File: src/rtl/load_store_unit.sv
// Memory stage: issues one byte/half/word access over a req/gnt/rvalid port and returns
// aligned, extended load data. Optional misaligned-access trap via `MISALIGN_TRAP_EN.
module load_store_unit #(
  parameter int WORD       = 32,
  parameter int REG_ADDR_W = 4
) (
  input  logic                  clk_i,
  input  logic                  reset_n_i,
  input  logic                  is_valid_i,
  input  logic                  flush_i,
  input  logic [1:0]            mem_op_i,
  input  logic [1:0]            size_i,
  input  logic                  sign_ext_i,
  input  logic [WORD-1:0]       addr_i,
  input  logic [WORD-1:0]       store_data_i,
  input  logic [REG_ADDR_W-1:0] dest_reg_i,
  output logic                  stall_o,
  output logic                  load_valid_o,
  output logic [WORD-1:0]       load_data_o,
  output logic [REG_ADDR_W-1:0] load_dest_o,
  output logic                  align_fault_o,
  output logic                  mem_req_o,
  output logic                  mem_we_o,
  output logic [WORD-1:0]       mem_addr_o,
  output logic [WORD-1:0]       mem_wdata_o,
  output logic [WORD/8-1:0]     mem_be_o,
  input  logic                  mem_gnt_i,
  input  logic                  mem_rvalid_i,
  input  logic [WORD-1:0]       mem_rdata_i
);

  // state     | meaning
  // S_IDLE    | no access outstanding, ready to accept
  // S_REQ     | mem_req_o asserted, waiting for gnt
  // S_WAIT    | load granted, waiting for rvalid
  localparam logic [1:0] S_IDLE = 2'd0;
  localparam logic [1:0] S_REQ  = 2'd1;
  localparam logic [1:0] S_WAIT = 2'd2;

  localparam int LANES = WORD / 8;

  localparam logic [1:0] OP_LOAD  = 2'd1;
  localparam logic [1:0] OP_STORE = 2'd2;
  localparam logic [1:0] SZ_BYTE  = 2'd0;
  localparam logic [1:0] SZ_HALF  = 2'd1;

  logic [1:0]            r_state;
  logic [WORD-1:0]       r_addr;
  logic [WORD-1:0]       r_wdata;
  logic [LANES-1:0]      r_be;
  logic                  r_we;
  logic [1:0]            r_size;
  logic                  r_sign;
  logic [REG_ADDR_W-1:0] r_dest;
  logic                  r_killed;
  logic                  r_load_valid;
  logic [WORD-1:0]       r_load_data;
  logic [REG_ADDR_W-1:0] r_load_dest;

  logic                  w_op_valid;
  logic                  w_accept;
  logic                  w_issue;
  logic                  w_complete;
  logic                  w_in_req;
  logic [WORD-1:0]       w_addr_adj;
  logic [LANES-1:0]      w_be;
  logic [WORD-1:0]       w_wdata;
  logic [WORD-1:0]       w_shifted;
  logic [WORD-1:0]       w_ext;

  assign w_op_valid = (mem_op_i == OP_LOAD) || (mem_op_i == OP_STORE);
  assign w_accept   = (r_state == S_IDLE) && is_valid_i && w_op_valid && !flush_i;

`ifdef MISALIGN_TRAP_EN
  logic w_misaligned;
  logic r_align_fault;

  assign w_misaligned = (size_i == SZ_HALF) ? addr_i[0]
                      : (size_i[1] && (addr_i[1:0] != 2'b00));
  assign w_issue       = w_accept && !w_misaligned;
  assign w_addr_adj    = addr_i;
  assign align_fault_o = r_align_fault;

  always_ff @(posedge clk_i or negedge reset_n_i) begin
    if (!reset_n_i) r_align_fault <= 1'b0;
    else            r_align_fault <= w_accept && w_misaligned;
  end
`else
  assign w_issue       = w_accept;
  assign align_fault_o = 1'b0;

  // Misaligned low address bits are silently dropped so the access stays in one word.
  always_comb begin
    w_addr_adj = addr_i;
    case (size_i)
      SZ_BYTE: w_addr_adj = addr_i;
      SZ_HALF: w_addr_adj = {addr_i[WORD-1:1], 1'b0};
      default: w_addr_adj = {addr_i[WORD-1:2], 2'b00};
    endcase
  end
`endif

  always_comb begin
    w_be    = 4'b1111;
    w_wdata = store_data_i;
    case (size_i)
      SZ_BYTE: begin
        w_be    = 4'b0001 << w_addr_adj[1:0];
        w_wdata = {(WORD/8){store_data_i[7:0]}};
      end
      SZ_HALF: begin
        w_be    = w_addr_adj[1] ? 4'b1100 : 4'b0011;
        w_wdata = {(WORD/16){store_data_i[15:0]}};
      end
      default: begin
        w_be    = 4'b1111;
        w_wdata = store_data_i;
      end
    endcase
  end

  assign w_shifted = mem_rdata_i >> {r_addr[1:0], 3'b000};

  always_comb begin
    w_ext = w_shifted;
    case (r_size)
      SZ_BYTE: w_ext = {{(WORD-8){r_sign & w_shifted[7]}}, w_shifted[7:0]};
      SZ_HALF: w_ext = {{(WORD-16){r_sign & w_shifted[15]}}, w_shifted[15:0]};
      default: w_ext = w_shifted;
    endcase
  end

  assign w_complete = ((r_state == S_REQ) && mem_gnt_i && r_we) ||
                      ((r_state == S_WAIT) && mem_rvalid_i);
  assign stall_o    = w_accept || ((r_state != S_IDLE) && !w_complete);

  assign w_in_req    = (r_state == S_REQ);
  assign mem_req_o   = w_in_req;
  assign mem_we_o    = w_in_req && r_we;
  assign mem_addr_o  = w_in_req ? {r_addr[WORD-1:2], 2'b00} : '0;
  assign mem_wdata_o = w_in_req ? r_wdata : '0;
  assign mem_be_o    = w_in_req ? r_be : '0;

  assign load_valid_o = r_load_valid;
  assign load_data_o  = r_load_data;
  assign load_dest_o  = r_load_dest;

  always_ff @(posedge clk_i or negedge reset_n_i) begin
    if (!reset_n_i) begin
      r_state      <= S_IDLE;
      r_addr       <= '0;
      r_wdata      <= '0;
      r_be         <= '0;
      r_we         <= 1'b0;
      r_size       <= '0;
      r_sign       <= 1'b0;
      r_dest       <= '0;
      r_killed     <= 1'b0;
      r_load_valid <= 1'b0;
      r_load_data  <= '0;
      r_load_dest  <= '0;
    end else begin
      r_load_valid <= 1'b0;
      case (r_state)
        S_IDLE: begin
          if (w_issue) begin
            r_state  <= S_REQ;
            r_addr   <= w_addr_adj;
            r_wdata  <= w_wdata;
            r_be     <= w_be;
            r_we     <= (mem_op_i == OP_STORE);
            r_size   <= size_i;
            r_sign   <= sign_ext_i;
            r_dest   <= dest_reg_i;
            r_killed <= 1'b0;
          end
        end
        S_REQ: begin
          if (mem_gnt_i) begin
            // A flush in the grant cycle cannot recall the request; a load must still drain.
            if (r_we) begin
              r_state <= S_IDLE;
            end else begin
              r_state  <= S_WAIT;
              r_killed <= flush_i;
            end
          end else if (flush_i) begin
            r_state <= S_IDLE;
          end
        end
        S_WAIT: begin
          if (mem_rvalid_i) begin
            r_state <= S_IDLE;
            if (!(r_killed || flush_i)) begin
              r_load_valid <= 1'b1;
              r_load_data  <= w_ext;
              r_load_dest  <= r_dest;
            end
          end else if (flush_i) begin
            r_killed <= 1'b1;
          end
        end
        default: r_state <= S_IDLE;
      endcase
    end
  end

endmodule

File: config.mk
export PLATFORM = asap7
export DESIGN_NAME = load_store_unit
export DESIGN_NICKNAME = d
export VERILOG_FILES = /design/src/rtl/load_store_unit.sv
export SDC_FILE = /design/constraint.sdc
export NUM_CORES = 1
export LEC_CHECK = 0
export BUFFER_PORTS_ARGS = -buffer_cell BUFx2_ASAP7_75t_R
export CORE_ASPECT_RATIO = 1.4
export CORE_MARGIN = 2.5
export CORE_UTILIZATION = 50
export CORNER = TC
export CTS_CLUSTER_DIAMETER = 30
export DETAILED_ROUTE_END_ITERATION = 6
export GPL_TIMING_DRIVEN = 0
export PLACE_DENSITY = 0.88
export SKIP_LAST_GASP = 1
export SYNTH_ARGS = -nofsm -noshare
export SYNTH_HDL_FRONTEND = slang
export SYNTH_SLANG_ARGS = --single-unit
File: constraint.sdc
# times in ps, capacitances in fF
create_clock -name clk_i -period 466 [get_ports clk_i]
set_input_delay 93.2 -clock clk_i [delete_from_list [all_inputs] [get_ports clk_i]]
set_output_delay 93.2 -clock clk_i [all_outputs]
set_load 1 [all_outputs]
* Yosys cells after proc, flatten, opt, wreduce, memory -nomap -nowiden
Index checks and enable logic that the tools add are counted.
** Operators by class
- Muxes and demuxes :: 23
- Shift operators :: 2
- Bitwise gates (word level) :: 3
- Reductions and logical operators :: 23
- Equality and inequality tests :: 13
** Operator list (count)
- $pmux W32 S2 :: 2
- $mux W32 :: 2
- $shr A32 B5 Y32 :: 1
- $ne A2 B2 Y1 const B :: 6
- $mux W2 :: 5
- $eq A2 B1 Y1 const B :: 4
- $logic_and A1 B1 Y1 :: 8
- $mux W1 :: 8
- $mux W4 :: 2
- $pmux W4 S2 :: 1
- $logic_not A2 Y1 :: 3
- $pmux W2 S3 :: 1
- $reduce_and A3 Y1 :: 2
- $reduce_and A6 Y1 :: 1
- $eq A2 B2 Y1 const B :: 2
- $logic_or A1 B1 Y1 :: 4
- $pmux W2 S2 :: 1
- $shl A1 B2 Y4 const A :: 1
- $ne A3 B3 Y1 const B :: 1
- $pmux W1 S3 :: 1
- $reduce_bool A3 Y1 :: 1
- $and A1 B1 Y1 :: 2
- $logic_not A1 Y1 :: 2
- $reduce_and A2 Y1 :: 1
- 2 further kinds :: 2
** Word-level totals
- Output and inout bits :: 109
- Register bits :: 116

* Longest topological paths before layout
- Depth in word-level cells :: 7
- Gate-level depth with buffers :: 8
- Depth with buffers taken out :: 5

* Worst setup path before layout
OpenSTA, ideal clock, no wires.
- Path kind :: input to output
- From :: input port flush_i
- To :: output port stall_o
- Required time :: 372.8 ps
- Arrival time :: 245.2 ps
- Stages :: 5
- Path buffers :: 1
- Path slack :: 127.6 ps
- Path through :: INVx1 AND4x1 NAND2x1 BUFx2 NAND2x1
** Between the ends
- Cells in the longest elaborated chain, start to end :: 3
** RTL lines
- from (decl) :: RTL line 10 : input logic flush_i,
- $logic_not A1 Y1 :: RTL line 72 : assign w_accept = (r_state == S_IDLE) && is_valid_i && w_op_valid && !flush_i;
- $logic_and A1 B1 Y1 :: RTL line 72
- $logic_or A1 B1 Y1 :: RTL line 135 : assign stall_o = w_accept || ((r_state != S_IDLE) && !w_complete);
- to (decl) :: RTL line 17 : output logic stall_o,
Every way passes these cells.

* Worst setup path after layout
- From :: register r_state[1]
- To :: output port mem_wdata_o[21]
** Between the ends
- Cells in the longest elaborated chain, start to end :: 2
** RTL lines
- from (decl) :: RTL line 47 : logic [1:0] r_state;
- from (signal assigned) :: RTL line 150 : r_state <= S_IDLE;
- from (signal assigned) :: RTL line 167 : r_state <= S_REQ;
- from (signal assigned) :: RTL line 182 : r_state <= S_IDLE;
- $eq A2 B1 Y1 :: RTL line 137 : assign w_in_req = (r_state == S_REQ);
- $mux W32 :: RTL line 141 : assign mem_wdata_o = w_in_req ? r_wdata : '0;
- to (decl) :: RTL line 25 : output logic [WORD-1:0] mem_wdata_o,
Every way passes these cells.

==> results by group <==
Timing
  • Setup_tns: 0 ps
  • Tcrit/Tclk final: between 90% and 100%
  • Rel. slew slack: between 60 and 70%
  • Pins Over Slew Limit: 0
  • Hold Fails Final Rpt: 0
  • Fin Hold WS: 16.0 ps
  • Tmin final: ~450 ps
  • Slew of the pin with the lowest slew margin: a little under 100 ps
  • RSZ-0062 raised after global routing: false
  • Peak Freq: around 2.2 GHz
  • Skew final: 5.75 ps
  • Fin worst setup slack: approximately 16 ps
  • Final setup fails: 0

Critical path
  • Slowest-stage cell, CP: DFFASRHQNx1
  • CP peak stage delay: around 70 ps
  • Worst Path Max Fanout: 10
  • Cell mode on critical path: BUFx2
  • CP Launch Type: register
  • CP Class: reg -> out
  • Crit path arrival time: 356 ps
  • Crit. End Element: output pin
  • CP Cell Sequence: BUFx2, NAND2x1, BUFx2, NOR2x1, BUFx2
  • Required @ worst endpoint: 373 ps

Drt
  • DR WL M3: roughly 1300 um
  • Drt pass-1 iters: 4
  • Vias: ~7,600
  • Initial DRC Count: about 240
  • DR WL M4: about 460 um
  • Final WL: ~2700 um
  • Final ANT Viol Nets: 0
  • # DRC: 0
  • M2 Routed Length: 789 um
  • Via-per-instance ratio: between 6 and 7
  • WL/cell: around 2.3 um

CTS
  • Sink Count: around 120
  • CTS Hold Bufs: 0
  • CTS buffer count: 17
  • Clock Latency Late Sink: between 80 and 90 ps
  • Clock transition at path regs: between 15 and 20 ps
  • H-Tree Depth: 4
  • CTS tree: built
  • CTS root buffer: BUFx4
  • Number of buffers on the longest clock path: 2

Synthesis
  • Avg Inst Size Synth: approximately 0.14 um^2
  • Synth top area cells: DFFASRHQNx1 47%, NOR2x1 10%, AO21x1 7.3%
  • Seq cells post-synth: between 100 and 150
  • Synthesis warning total: 1
  • Post-synth ARST share: 100%
  • Post-synthesis cell type count: 31
  • Most instantiated cells after synthesis: 116 x DFFASRHQNx1, 108 x NOR2x1, 79 x AO21x1
  • Most common cell in the netlist: DFFASRHQNx1
  • Syn Inst Count: 673
  • Primary FF master, synth: DFFASRHQNx1
  • Sequential fraction of the synthesis area: 46.7%
  • Post-Syn Area: around 94 um^2
  • Top cell type's share of synthesized area: a little under half
  • Synth area leader: DFFASRHQNx1

Power and ir drop
  • Lkg Pwr: 92.9 nW
  • Max VDD drop: 0.00325 V
  • Power density cells: just under 10,000 mW/mm^2
  • Final Power: approximately 1.2 mW

Floorplan
  • Die area: around 350 um^2
  • Area of the core: approximately 180 um^2
  • Die Y: 21.2 um
  • FP Rows: 59
  • Starting Density: about 51%
  • Die Wd: roughly 17 um
  • IO Count: 220

Placement
  • Final GP Congestion: approximately 0.58
  • Port Buffers: ~220
  • Dpl ws: 54.1 ps
  • HPWL reported at the end of detailed placement: between 2000 and 2500 um

Final layout
  • ANT cells: 0
  • Final net count: between 1,000 and 1,500
  • Fraction of layout cells with a size suffix above 1: 38.0%
  • Area growth syn-to-layout: 32.9%
  • Final core occ: about 68%

Global route
  • First-pass GRT wire length: between 4000 and 5000 um
  • Vias in the first global route: around 7,100
  • Largest net degree at the start of global routing: 36
  • Global route overflow: 0
  • Total GRT Usage: a little under a tenth

Job
  • Max-cap violations: 0

Worst hold path
  • HP Class: in -> async

Status
  • Status: finished, final reports clean
## worst max-delay path: cells and delay by family (launching register included)
family        cells  cell delay (ps)
flops             1               70
buf+inv           3              123
simple gates      2               71
## repair_timing
action / 4_1_cts / 5_1_grt
setup endpoints to repair: 0 / 1
setup buffers: 0 / 0
resized for setup: 0 / 1
hold endpoints to repair: 0 / 0
## report_power, final
group	total [mW]	switching, mW	internal [mW]
Clock	0.327	0.150	0.178
Combinational	0.391	0.192	0.200
Sequential	0.511	0.0833	0.427
Total	1.23	0.425	0.804
## state kept, by name, indices dropped and copies added, names as in the netlist
name	cells
r_addr	32
load_data_o	32
r_killed	1
r_wdata	32
r_size	2
r_dest	4
r_be	4
load_dest_o	4
r_sign	1
load_valid_o	1
r_state	2
r_we	1
## area by class of cell
type / count / area, um^2
fillers: 958 / 58.9
flip-flops and latches: 116 / 44.0
multi-input cells: 431 / 42.6
repair buffers: 219 / 16.7
tie cells: 119 / 5.21
plain buffers: 51 / 4.36
clock buffers: 18 / 3.57
well taps: 118 / 3.44
inverters: 73 / 3.25
clock inverters: 14 / 2.10
## routing by layer
metal	vias to the layer above	share of wire, %	global-route usage, %
M6	0	0	0
M5	0	4.5	2.81
M1	2815	-	-
M7	-	0	0
M4	116	17	6.90
M3	618	49	19.2
M2	4004	29	16.2
## stage by stage
step | cells | cell area, um^2
2_1_floorplan | 790 | 99.3
3_3_place_gp | 1124 | 119
3_5_place_dp | 1127 | 120
4_1_cts | 1159 | 125
5_1_grt | 1159 | 125
6_report | 1159 | 125
## logic make-up (layout without fill, tap and decap cells)
| logic type | count (synthesis) | count (layout) | synth area share [%] |
|---|---|---|---|
| simple gates | 216 | 216 | 20.4 |
| xor+xnor | 1 | 1 | 0.170 |
| compound gates | 214 | 214 | 24.6 |
| buf+inv | 124 | 375 | 8.08 |
| flops | 116 | 116 | 46.7 |
| other cells | 2 | 119 | 0.0928 |
## cells in the final DEF (no fill, tap or decap), types with 3 or more instances in the layout
cell         instances
BUFx2              248
DFFASRHQNx1        116
TIEHIx1            116
NOR2x1             108
AO21x1              79
INVx1               70
NAND2x1             50
AOI21x1             44
OA211x2             32
AND2x2              26
AOI22x1             25
OA21x2              21
BUFx10              17
BUFx3               14
AND3x1              11
OR2x2                8
AO22x1               7
OR5x1                4
INVx6                4
INVx3                3
AO32x1               3
BUFx6f               3
OR3x1                3
TIELOx1              3
INVx4                3
BUFx16f              3
## final timing paths
check / from / endpoint / slack (ps) / depth (start not counted)
worst max-delay path: r_state[1] / mem_wdata_o[21] / 16 / 5
worst max register to register: r_state[0] / load_data_o[25] / 182 / 6
worst min register to register: load_data_o[12] / load_data_o[12] / 57 / 1
worst min-delay path: reset_n_i / load_data_o[30] / 16 / 1
max in group asynchronous: reset_n_i / r_wdata[11] / 335 / 3
min in group clk_i: addr_i[11] / r_addr[11] / 28 / 2
Note: power is estimated with default switching activity, not from simulation.
